$ cat src/rtl/pwm_refresh_mc.sv
// pwm_refresh_mc: burst-reads packed PWM on-times from RAM into a shadow vector,
// then commits the shadow atomically to the PWM generator on-vector.
module pwm_refresh_mc #(
    parameter int P_NO_CHANNELS      = 16,
    parameter int P_PWM_RESOLUTION   = 16,
    parameter int P_CH_PER_WORD      = 2,
    parameter int P_RAM_DATA_W       = P_CH_PER_WORD * P_PWM_RESOLUTION,
    parameter int P_NO_WORDS         = P_NO_CHANNELS / P_CH_PER_WORD,
    parameter int P_RAM_ADDR_W       = (P_NO_WORDS > 1) ? $clog2(P_NO_WORDS) : 1,
    parameter int P_RAM_RD_DELAY     = 2,
    parameter int P_COMMIT_IMMEDIATE = 0,
    parameter int P_ON_VEC_W         = P_NO_CHANNELS * P_PWM_RESOLUTION
) (
    input  logic                    clk_ir,
    input  logic                    rst_il,
    output logic                    pwm_ram_rd_en_od,
    output logic [P_RAM_ADDR_W-1:0] pwm_ram_rd_addr_od,
    input  logic [P_RAM_DATA_W-1:0] pwm_ram_rd_data_id,
    input  logic                    pwm_refresh_ih,
    input  logic                    pwm_period_end_ih,
    output logic                    pwm_refresh_busy_od,
    output logic                    pwm_refresh_done_od,
    output logic [P_ON_VEC_W-1:0]   pwm_on_vec_od
);
    localparam int DC_W = (P_RAM_RD_DELAY > 1) ? $clog2(P_RAM_RD_DELAY) : 1;
    localparam logic [P_RAM_ADDR_W-1:0] LAST_WORD = P_RAM_ADDR_W'(P_NO_WORDS - 1);
    localparam logic [DC_W-1:0] LAST_DRAIN = DC_W'(P_RAM_RD_DELAY - 1);

    typedef enum logic [1:0] {IDLE, READ, DRAIN, WAIT_COMMIT} state_t;

    state_t                                    state, state_nxt;
    logic [P_RAM_ADDR_W-1:0]                   addr;
    logic [DC_W-1:0]                           dcnt;
    logic                                      pending;
    logic                                      commit;
    logic [P_ON_VEC_W-1:0]                     shadow;
    logic [P_RAM_RD_DELAY-1:0]                 dl_v;
    logic [P_RAM_RD_DELAY-1:0][P_RAM_ADDR_W-1:0] dl_a;

    assign pwm_ram_rd_en_od    = (state == READ);
    assign pwm_ram_rd_addr_od  = addr;
    assign pwm_refresh_busy_od = (state != IDLE);

    always_comb begin
        state_nxt = state;
        commit    = 1'b0;
        case (state)
            IDLE:        state_nxt = pwm_refresh_ih ? READ : IDLE;
            READ:        state_nxt = (addr == LAST_WORD) ? DRAIN : READ;
            DRAIN:       state_nxt = (dcnt == LAST_DRAIN) ? WAIT_COMMIT : DRAIN;
            WAIT_COMMIT: begin
                commit    = pwm_period_end_ih || (P_COMMIT_IMMEDIATE != 0);
                state_nxt = !commit ? WAIT_COMMIT : (pending || pwm_refresh_ih) ? READ : IDLE;
            end
            default:     state_nxt = IDLE;
        endcase
    end

    always_ff @(posedge clk_ir or negedge rst_il) begin
        if (!rst_il) begin
            state               <= IDLE;
            addr                <= '0;
            dcnt                <= '0;
            pending             <= 1'b0;
            shadow              <= '0;
            dl_v                <= '0;
            dl_a                <= '0;
            pwm_refresh_done_od <= 1'b0;
            pwm_on_vec_od       <= '0;
        end else begin
            state               <= state_nxt;
            addr                <= (state == READ && addr != LAST_WORD) ? addr + 1'b1 : '0;
            dcnt                <= (state == DRAIN && dcnt != LAST_DRAIN) ? dcnt + 1'b1 : '0;
            // a request arriving in the commit cycle is consumed by the restart itself
            pending             <= commit ? 1'b0 : (pending || (pwm_refresh_ih && state != IDLE));
            pwm_refresh_done_od <= commit;
            if (commit)
                pwm_on_vec_od <= shadow;
            dl_v[0] <= pwm_ram_rd_en_od;
            dl_a[0] <= addr;
            for (int i = 1; i < P_RAM_RD_DELAY; i++) begin
                dl_v[i] <= dl_v[i-1];
                dl_a[i] <= dl_a[i-1];
            end
            if (dl_v[P_RAM_RD_DELAY-1])
                for (int j = 0; j < P_CH_PER_WORD; j++)
                    shadow[(int'(dl_a[P_RAM_RD_DELAY-1]) * P_CH_PER_WORD + j) * P_PWM_RESOLUTION +: P_PWM_RESOLUTION]
                        <= pwm_ram_rd_data_id[j*P_PWM_RESOLUTION +: P_PWM_RESOLUTION];
        end
    end
endmodule

$ cat config.mk
export PLATFORM = asap7
export DESIGN_NAME = pwm_refresh_mc
export DESIGN_NICKNAME = d
export VERILOG_FILES = /design/src/rtl/pwm_refresh_mc.sv
export SDC_FILE = /design/constraint.sdc
export NUM_CORES = 1
export LEC_CHECK = 0
export ABC_AREA = 0
export BUFFER_PORTS_ARGS = -buffer_cell BUFx4_ASAP7_75t_R
export CAP_MARGIN = 15
export CELL_PAD_IN_SITES_DETAIL_PLACEMENT = 1
export CELL_PAD_IN_SITES_GLOBAL_PLACEMENT = 2
export CORE_MARGIN = 3
export CORE_UTILIZATION = 30
export CORNER = WC
export DETAILED_ROUTE_END_ITERATION = 10
export PLACE_DENSITY = 0.64
export SLEW_MARGIN = 0
export SYNTH_ARGS = -nofsm -noshare
export SYNTH_HDL_FRONTEND = slang
export SYNTH_SLANG_ARGS = --single-unit
$ cat constraint.sdc
# times in ps, capacitances in fF
create_clock -name clk_ir -period 925 [get_ports clk_ir]
set_clock_uncertainty 5 [all_clocks]
set_input_delay 277.5 -clock clk_ir [delete_from_list [all_inputs] [get_ports clk_ir]]
set_output_delay 277.5 -clock clk_ir [all_outputs]
set_load 1 [all_outputs]
==> results_dict.tcl, run 1 <==
set metrics [dict create \
    status "completed" \
    avgSynthCellArea_um2 0.1508 \
    viasPerCell 7.708 \
    grt_pass1_vias 22640 \
    io_buffers 297 \
    rsz0062_at_grt "false" \
    synth.cell_area_um2 346.3 \
    final_max_slew_viol_count 0 \
    setup_tns_ps 0 \
    hpwlAfterDp_um 7291 \
    num_vias 25570 \
    clock-root-buffer "BUFx8" \
    cap_viol_max_count 0 \
    synth_fa_ha_area_share_pct 0 \
    cp_data_arrival_time_ps 469 \
    htree_levels 2 \
    power.share.sequential_pct 39.8 \
    fin_crit_sh_pct 81.28 \
    sw_frac_of_total_pct 33.18 \
    drc 0 \
    wl_m3_um 5316 \
    synth_area_leaders "DFFASRHQNx1 58%, OA21x2 7.4%, OR4x1 6.6%" \
    worstPathMaxFanout 99 \
    synth_compound_area_share_pct 14.69 \
    grt-ovfl-total 0 \
    synth_top_area_share_pct 57.80 \
    power.leakage_uw 3.646 \
    cellPowerDensity_mw_per_mm2 6016 \
    dieArea_mm2 0.001598 \
    cts_buffers 35 \
    path_cells "BUFx6f -> NAND2x1 -> BUFx4" \
    yosysWarnings 1 \
    synth_xor_area_share_pct 0.04631 \
    startpoint_type "flop" \
    crit_required_ps 643 \
    diodes 0 \
    synth.ff_latch_count 528 \
    stdcell_area_um2 410.0 \
    nFillCells 6477 \
    layout.nets 3017 \
    io_pins 298 \
    syn2layout_area_growth_pct 18.41 \
    core_area_mm2 0.001135 \
    ys_seq_area_share_pct 57.80 \
    wirelength_um 11200 \
    postRouteAntennaNets 0 \
    p_comb_share_pct 42.5 \
    grt_usage_pct 8.122 \
    place_congestion 0.5450 \
    drt-pass1-iter-count 5 \
    ir_worst_vdd_mv 1.638 \
    grt_max_degree 118 \
    die_y_um 39.98 \
    wl_m2_um 4400 \
    synth-simple-area-share_pct 15.74 \
    cts-resized-gates 0 \
    clock_path_buffers 3 \
    cp.buffers_inverters 2 \
    clk_pin_slew_ps 22 \
    cts_sinks 528 \
    cts_tree "built" \
    syn_inst 2296 \
    hold_viol 0 \
    start_util_pct 30.50 \
    crit_path_max_incr_delay_ps 120 \
    yosysTopAreaCell "DFFASRHQNx1" \
    period_minus_slack_ps 751.9 \
    tightest_slew_ps 316.3 \
    drive_above_1_share_pct 23.38 \
    cp-end-kind "primary output" \
    m4_length_um 1174 \
    drtIter0Drc 509 \
    finalSetupViolCount 0 \
    p_int_uw 1645 \
    crit_path_top_delay_cell "DFFASRHQNx1" \
    p_clk_share_pct 17.7 \
    relSlewSlack_pct 1.157 \
    criticalPathCategory "reg2out" \
    cts_setup_buffers 0 \
    fmax_mhz 1330 \
    ys_types 27 \
    hold_buffers 0 \
    clk_latency_ps 136 \
    hp-class "reg2reg" \
    rows 124 \
    die_width_um 39.98 \
    path_delay_family "buffers and inverters" \
    grt_pass1_wl_um 15870 \
    synth_comb_area_leader "simple AND/OR/NAND/NOR gates" \
    dpl-instance-area_um2 394.3 \
    drt-wirelength-per-cell_um 3.377 \
    power_switching_uw 818.5 \
]
## through the flow
step           utilization, %  power [uW]  cells  hold slack [ps]  worst slack, ps
2_1_floorplan               -        1681   2823            62.23            382.7
3_3_place_gp            34.73        2046   3252            62.60            124.6
3_5_place_dp            34.73        2054   3252            63.34            134.8
4_1_cts                 36.02        2492   3315            53.45            153.2
5_1_grt                 36.12        2571   3318            55.92            136.9
6_report                36.12        2467   3318            53.62            173.1
## power by group through the flow
stage               logic (uW)  registers (uW)  clock network, uW
finish                    1050             982                436
global route              1120             996                459
CTS                       1070             984                443
detailed placement        1060             995                  0
global placement          1050             993                  0
floorplan                  703             978                  0
## registers in the layout (all words and copies together), names as in the netlist
register             flops
pwm_refresh_done_od      1
dl_v                     2
state                    2
pwm_on_vec_od          256
pending                  1
shadow                 256
dl_a                     6
dcnt                     1
pwm_ram_rd_addr_od       3
## cell usage after synthesis
cell         instances
DFFASRHQNx1        528
INVx1              490
OA21x2             251
OR4x1              225
AO21x1             186
BUFx2              171
AND4x1             167
AND5x1              64
AOI21x1             46
AND3x1              35
AO21x2              33
NAND2x1             33
BUFx6f              28
BUFx3               16
BUFx4f               4
AND2x2               3
NOR2x1               3
OR3x1                3
BUFx12f              2
AO31x2               1
INVx2                1
INVx3                1
INVx4                1
NAND2x2              1
NOR2x2               1
TIEHIx1              1
XOR2x2               1
## kinds of logic after synthesis
family	after synthesis
simple gates	535
other cells	1
compound gates	517
buf+inv	714
xor+xnor	1
flops	528
## layout make-up
class | count | area (um2) | share of cell area [%]
tap | 311 | 9.069 | 2.212
multi-input combinational | 1053 | 105.5 | 25.73
tie | 528 | 23.09 | 5.632
inverter | 493 | 21.88 | 5.337
clock buffer | 53 | 13.31 | 3.246
sequential | 528 | 200.2 | 48.81
clock inverter | 10 | 1.327 | 0.3236
timing repair buffer | 342 | 35.69 | 8.704
## worst register-to-register path, delay by kind of cell, from the launching register on
family	cells	stage delay, ps
flops	1	125
buf+inv	3	282
simple gates	1	150
compound gates	1	72
## placed cells by master (no fill, tap or decap), types with 2 or more instances in the layout
| master | count |
|---|---|
| AND3x1 | 35 |
| NOR2x1 | 3 |
| BUFx6f | 8 |
| OR3x1 | 3 |
| BUFx2 | 25 |
| BUFx16f | 34 |
| AOI21x1 | 46 |
| BUFx10 | 3 |
| INVx1 | 486 |
| INVx3 | 7 |
| NAND2x1 | 33 |
| BUFx3 | 6 |
| OR4x1 | 225 |
| INVx5 | 2 |
| AND2x2 | 3 |
| DFFASRHQNx1 | 528 |
| BUFx4 | 296 |
| BUFx5 | 10 |
| TIEHIx1 | 528 |
| OA21x2 | 251 |
| AND5x1 | 64 |
| INVx2 | 2 |
| BUFx8 | 11 |
| AO21x2 | 33 |
| AO21x1 | 186 |
| INVx4 | 3 |
| AND4x1 | 167 |
## per-layer routing
layer / share of wire [%] / vias up / GRT usage [%]
M7: 0 / - / 0
M6: 0 / 0 / 0
M5: 2.8 / 0 / 1.428
M4: 10 / 257 / 3.115
M3: 47 / 1455 / 16.20
M2: 39 / 15290 / 18.83
M1: - / 8571 / -
## final timing paths
kind	endpoint	cells after the start	slack [ps]	startpoint
worst max-delay path	pwm_refresh_busy_od	3	173	state[0]$_DFF_PN0_
worst min-delay path	dl_v[1]$_DFF_PN0_	1	54	dl_v[0]$_DFF_PN0_
worst max register to register	pwm_on_vec_od[41]$_DFFE_PN0P_	5	254	state[0]$_DFF_PN0_
worst min register to register	dl_v[1]$_DFF_PN0_	1	54	dl_v[0]$_DFF_PN0_
max in group asynchronous	pwm_refresh_done_od$_DFF_PN0_	2	533	rst_il
min in group asynchronous	shadow[109]$_DFFE_PN0P_	1	152	rst_il
Note: power is estimated with default switching activity, not from simulation.
==> run 2: changes to the inputs <==
--- a/config.mk
+++ b/config.mk
@@ -14,7 +14,7 @@
 export CORE_UTILIZATION = 30
 export CORNER = WC
 export DETAILED_ROUTE_END_ITERATION = 10
-export PLACE_DENSITY = 0.64
+export PLACE_DENSITY = 0.66
 export SLEW_MARGIN = 0
 export SYNTH_ARGS = -nofsm -noshare
 export SYNTH_HDL_FRONTEND = slang
==> constraint.sdc (replaced) <==
# times in ps, capacitances in fF
create_clock -name clk_ir -period 661 [get_ports clk_ir]
set_clock_uncertainty 5 [all_clocks]
set_input_delay 198.3 -clock clk_ir [delete_from_list [all_inputs] [get_ports clk_ir]]
set_output_delay 198.3 -clock clk_ir [all_outputs]
set_load 1 [all_outputs]
==> run 2 against run 1 <==
The flow now finishes with violations (max-slew violations). Clock power grew 38%. Combinational power grew 40%. Global-route usage grew 0.11 points. Sequential share of layout area is essentially flat. First-iteration DRC count grew 3.1%. Sequential cell count is the same. Critical path depth shrank 1. Via count grew 0.71%. Wire length grew 1.4%. Register-to-register slack lost 140 ps. Final area is essentially flat.
==> results_dict.tcl, run 2 (same netlist as run 1, synthesis figures left out) <==
set metrics [dict create \
    crit_path_max_incr_delay_ps 140 \
    die_y_um 39.98 \
    hold_viol 0 \
    placedCellCount 3270 \
    wirelength_um 11360 \
    die_width_um 39.98 \
    fin_crit_sh_pct 90.91 \
    core_area_mm2 0.001135 \
    ir_worst_vdd_mv 3.030 \
    diodes 0 \
    power.leakage_uw 3.660 \
    viasPerCell 7.734 \
    r2r-start "state[1]$_DFF_PN0_" \
    place_congestion 0.5587 \
    reg2reg_to "pwm_on_vec_od[70]$_DFFE_PN0P_" \
    rsz0062_at_grt "false" \
    rrSetupSlack_ps 111 \
    cts_sinks 528 \
    finalSetupViolCount 0 \
    crit_required_ps 458 \
    grt_max_degree 92 \
    htree_levels 2 \
    crit_path_top_delay_cell "DFFASRHQNx1" \
    layout.nets 3031 \
    final_cell_mix "528 x DFFASRHQNx1, 528 x TIEHIx1, 486 x INVx1" \
    fin_cells 3330 \
    syn2layout_area_growth_pct 18.37 \
    io_pins 298 \
    setup_tns_ps 0 \
    hpwlAfterDp_um 7448 \
    cts_tree "built" \
    stdcell_area_um2 409.9 \
    grt_usage_pct 8.231 \
    hold_buffers 0 \
    tightest_slew_ps 352.3 \
    worstPathMaxFanout 8 \
    cellPowerDensity_mw_per_mm2 8412 \
    cp_data_arrival_time_ps 398 \
    start_util_pct 30.50 \
    cts_buffers 34 \
    clk_latency_ps 137 \
    drtIter0Drc 525 \
    period_minus_slack_ps 600.9 \
    hp-class "reg2reg" \
    cp-end-kind "primary output" \
    hold_depth 1 \
    rr_worst_depth 4 \
    io_buffers 297 \
    cp.buffers_inverters 1 \
    grt_pass1_wl_um 16080 \
    reg_top3 "pwm_on_vec_od x256, shadow x256, dl_a x6" \
    num_vias 25760 \
    path_cells "NAND2x1 -> BUFx4" \
    path_delay_family "flip-flops" \
    status "finished, violations left" \
    hold_end "dl_v[1]$_DFF_PN0_" \
    grt_pass1_vias 22880 \
    cts-resized-gates 0 \
    min_from "dl_v[0]$_DFF_PN0_" \
    drc 0 \
    nFillCells 6494 \
    relSlewSlack_pct -10.10 \
    final_max_slew_viol_count 42 \
    fmax_mhz 1664 \
    grt-ovfl-total 0 \
    violations "max-slew violations" \
    cts_setup_buffers 0 \
    clock_path_buffers 3 \
    dieArea_mm2 0.001598 \
    drt-wirelength-per-cell_um 3.412 \
    postRouteAntennaNets 0 \
    drive_above_1_share_pct 23.68 \
    drt-pass1-iter-count 6 \
    criticalPathCategory "reg2out" \
    dpl-instance-area_um2 396.0 \
    cap_viol_max_count 0 \
    clock-root-buffer "BUFx8" \
    startpoint_type "flop" \
    rows 124 \
    clk_pin_slew_ps 24 \
]
[run 2: final cells by class]
class                   count  area, um2  area share (%)
well taps                 311      9.069           2.212
clock inverters            10     0.8894          0.2170
tie cells                 528      23.09           5.634
flip-flops and latches    528      200.2           48.83
multi-input cells        1053      105.5           25.74
clock buffers              50      13.06           3.187
repair buffers            357      36.26           8.846
inverters                 493      21.88           5.339
[run 2: worst max path at each step]
stage | startpoint | end | cells after the start
after floorplan | state[0]$_DFF_PN0_ | pwm_ram_rd_en_od | 3
after global placement | pwm_period_end_ih | pending$_DFF_PN0_ | 5
after detailed placement | pwm_period_end_ih | pending$_DFF_PN0_ | 5
after CTS | state[1]$_DFF_PN0_ | pwm_refresh_busy_od | 2
after global routing | state[1]$_DFF_PN0_ | pwm_refresh_busy_od | 2
final | state[1]$_DFF_PN0_ | pwm_refresh_busy_od | 2
[run 2: routing by layer]
layer | GRT usage [%] | routed length, um
M6 | 0 | 0
M5 | 1.811 | 364
M2 | 18.98 | 4420
M7 | 0 | 0
M3 | 16.22 | 5342
M4 | 3.176 | 1234
[run 2: power by group]
part / leakage, uW / switching [uW] / internal (uW)
logic: 2.13 / 742 / 724
registers: 1.23 / 131 / 1250
clock network: 0.293 / 275 / 327
[run 2: through the flow]
step	setup WS, ps	power, uW	hold slack (ps)	util, %
floorplan	197.9	2351	62.23	-
global placement	80.45	2863	63.28	34.88
detailed placement	82.43	2878	63.08	34.88
CTS	47.30	3483	56.52	36.11
global route	42.31	3589	53.80	36.11
finish	60.08	3448	62.42	36.11
[run 2: worst register-to-register path: cells and delay by family, from the launching register on]
| family | cells | stage delay, ps |
|---|---|---|
| buffers and inverters | 2 | 275 |
| DFF | 1 | 137 |
| and+or+nand+nor | 1 | 58 |
| AOI/OAI and AO/OA | 1 | 35 |
==> run 3: changes to the inputs <==
--- a/config.mk
+++ b/config.mk
@@ -5,7 +5,6 @@
 export SDC_FILE = /design/constraint.sdc
 export NUM_CORES = 1
 export LEC_CHECK = 0
-export ABC_AREA = 0
 export BUFFER_PORTS_ARGS = -buffer_cell BUFx4_ASAP7_75t_R
 export CAP_MARGIN = 15
 export CELL_PAD_IN_SITES_DETAIL_PLACEMENT = 1
@@ -15,7 +14,7 @@
 export CORNER = WC
 export DETAILED_ROUTE_END_ITERATION = 10
 export PLACE_DENSITY = 0.66
-export SLEW_MARGIN = 0
+export SLEW_MARGIN = 25
 export SYNTH_ARGS = -nofsm -noshare
 export SYNTH_HDL_FRONTEND = slang
 export SYNTH_SLANG_ARGS = --single-unit
==> constraint.sdc (replaced) <==
# times in ps, capacitances in fF
create_clock -name clk_ir -period 500 [get_ports clk_ir]
set_clock_uncertainty 5 [all_clocks]
set_input_delay 150 -clock clk_ir [delete_from_list [all_inputs] [get_ports clk_ir]]
set_output_delay 150 -clock clk_ir [all_outputs]
set_load 1 [all_outputs]
==> run 3 against run 2 <==
The flow now finishes without violations. Sequential power up 32%. Die area is the same. Total power increased by 33%. Worst hold slack worse by 43 ps. Worst setup slack got worse by 57 ps.
==> results_dict.tcl, run 3 (same netlist as run 1, synthesis figures left out) <==
set metrics [dict create \
    cellPowerDensity_mw_per_mm2 11070 \
    cts_sinks 528 \
    fin_cells 3370 \
    crit_end "pwm_ram_rd_en_od" \
    clock_path_buffers 3 \
    postRouteAntennaNets 0 \
    grt_usage_pct 8.198 \
    clock-root-buffer "BUFx8" \
    crit_path_start "state[0]$_DFF_PN0_" \
    diodes 0 \
    relSlewSlack_pct 27.38 \
    final_max_slew_viol_count 0 \
    grt_pass1_vias 22930 \
    setup_slack_ps 3.465 \
    hpwlAfterDp_um 7559 \
    clk_pin_slew_ps 23 \
    power.leakage_uw 3.764 \
    drc 0 \
    io_buffers 297 \
    cap_viol_max_count 0 \
    hp-class "in2async" \
    viasPerCell 7.655 \
    hold_viol 0 \
    cts_tree "built" \
    cts_buffers 34 \
    die_y_um 39.98 \
    reg2reg_to "pwm_on_vec_od[110]$_DFFE_PN0P_" \
    drtIter0Drc 584 \
    cp-end-kind "primary output" \
    place_congestion 0.5516 \
    post-place-ws_ps 19.81 \
    crit_path_top_delay_cell "DFFASRHQNx1" \
    htree_levels 2 \
    ir_worst_vdd_mv 2.689 \
    rr_worst_depth 5 \
    cp.depth 3 \
    syn2layout_area_growth_pct 19.69 \
    status "completed" \
    grtUsagem2_pct 19.07 \
    rrSetupSlack_ps 12 \
    hold_buffers 0 \
    layout.nets 3071 \
    finalSetupViolCount 0 \
    drt-pass1-iter-count 4 \
    worstPathMaxFanout 4 \
    grt-ovfl-total 0 \
    grtUsagem4_pct 3.134 \
    final_cell_mix "528 x DFFASRHQNx1, 528 x TIEHIx1, 484 x INVx1" \
    clk_latency_ps 137 \
    fin_crit_sh_pct 99.31 \
    wirelength_um 11320 \
    grt_pass1_wl_um 16000 \
    criticalPathCategory "reg2out" \
    rsz0062_at_grt "true" \
    placedCellCount 3299 \
    fmax_mhz 2014 \
    rows 124 \
    cp_data_arrival_time_ps 342 \
    path_delay_family "flip-flops" \
    tightest_slew_ps 232.4 \
    path_cells "INVx2 -> AND2x4 -> BUFx6f" \
    reg_top3 "pwm_on_vec_od x256, shadow x256, dl_a x6" \
    top_usage_layer "M2" \
    startpoint_type "flop" \
    grt_max_degree 94 \
    crit_required_ps 345 \
    start_util_pct 30.50 \
    core_area_mm2 0.001135 \
    drive_above_1_share_pct 24.78 \
    cp.buffers_inverters 2 \
    r2r-start "state[0]$_DFF_PN0_" \
    crit_path_max_incr_delay_ps 122 \
    drt-wirelength-per-cell_um 3.359 \
    die_width_um 39.98 \
    num_vias 25800 \
    dieArea_mm2 0.001598 \
    io_pins 298 \
    period_minus_slack_ps 496.5 \
    grt_use_m3_pct 16.20 \
]
==> run 3: changes by cell type in the layout (fill, tap and decap cells not counted), moves of 2 or more <==
| cell | previous run | this run |
|---|---|---|
| BUFx10 | 2 | 6 |
| BUFx5 | 11 | 9 |
| INVx1 | 486 | 484 |
| INVx5 | 3 | 0 |
| BUFx6f | 12 | 27 |
| BUFx2 | 35 | 41 |
| BUFx3 | 6 | 27 |
| INVx3 | 6 | 8 |
| INVx2 | 2 | 4 |
| BUFx8 | 12 | 10 |
| BUFx4 | 296 | 294 |
==> run 3: repair_timing <==
item / 4_1_cts / 5_1_grt
setup endpoints to repair: 3 / 5
setup buffers: 7 / 2
pin swaps: 2 / 0
gates resized for setup: 7 / 2
==> run 3: worst min path at each step <==
stage                       from  cells after the start                              to  slack [ps]
2_1_floorplan  dl_a[0]$_DFF_PN0_                      1               dl_a[3]$_DFF_PN0_          62
3_3_place_gp   dl_a[2]$_DFF_PN0_                      1               dl_a[5]$_DFF_PN0_          62
3_5_place_dp   dl_v[0]$_DFF_PN0_                      1               dl_v[1]$_DFF_PN0_          63
4_1_cts                   rst_il                      1  pwm_on_vec_od[108]$_DFFE_PN0P_          13
5_1_grt                   rst_il                      1  pwm_on_vec_od[108]$_DFFE_PN0P_          12
6_report                  rst_il                      1  pwm_on_vec_od[108]$_DFFE_PN0P_          20
==> run 3: through the flow <==
stage	util, %	power [uW]	hold WS [ps]	area, um2	TNS, ps
after floorplan	-	3107	62.23	369.4	0
after global placement	35.16	3806	62.33	399.2	0
after detailed placement	35.16	3822	63.25	399.2	0
after CTS	36.46	4634	13.36	414.0	-16.75
after global routing	36.51	4777	11.74	414.5	-30.91
final	36.51	4588	19.65	414.5	0
==> run 3: layout make-up <==
class | count | area (um2)
flip-flops and latches | 528 | 200.2
tie cells | 528 | 23.09
inverters | 493 | 21.91
multi-input cells | 1053 | 105.6
well taps | 311 | 9.069
clock inverters | 10 | 0.8165
fillers | 6487 | 720.9
clock buffers | 50 | 13.25
repair buffers | 397 | 40.56
==> run 3: report_power, final <==
| part | internal, uW | leakage [uW] | switching, uW |
|---|---|---|---|
| sequential | 1650 | 1.23 | 170 |
| combinational | 978 | 2.23 | 990 |
| clock | 439 | 0.296 | 360 |
==> run 3: metal layers <==
metal,vias up,routed length [um]
M2,15270,4470
M4,227,1219
M5,0,312
M7,-,0
M3,1619,5317
M6,0,0
M1,8677,-
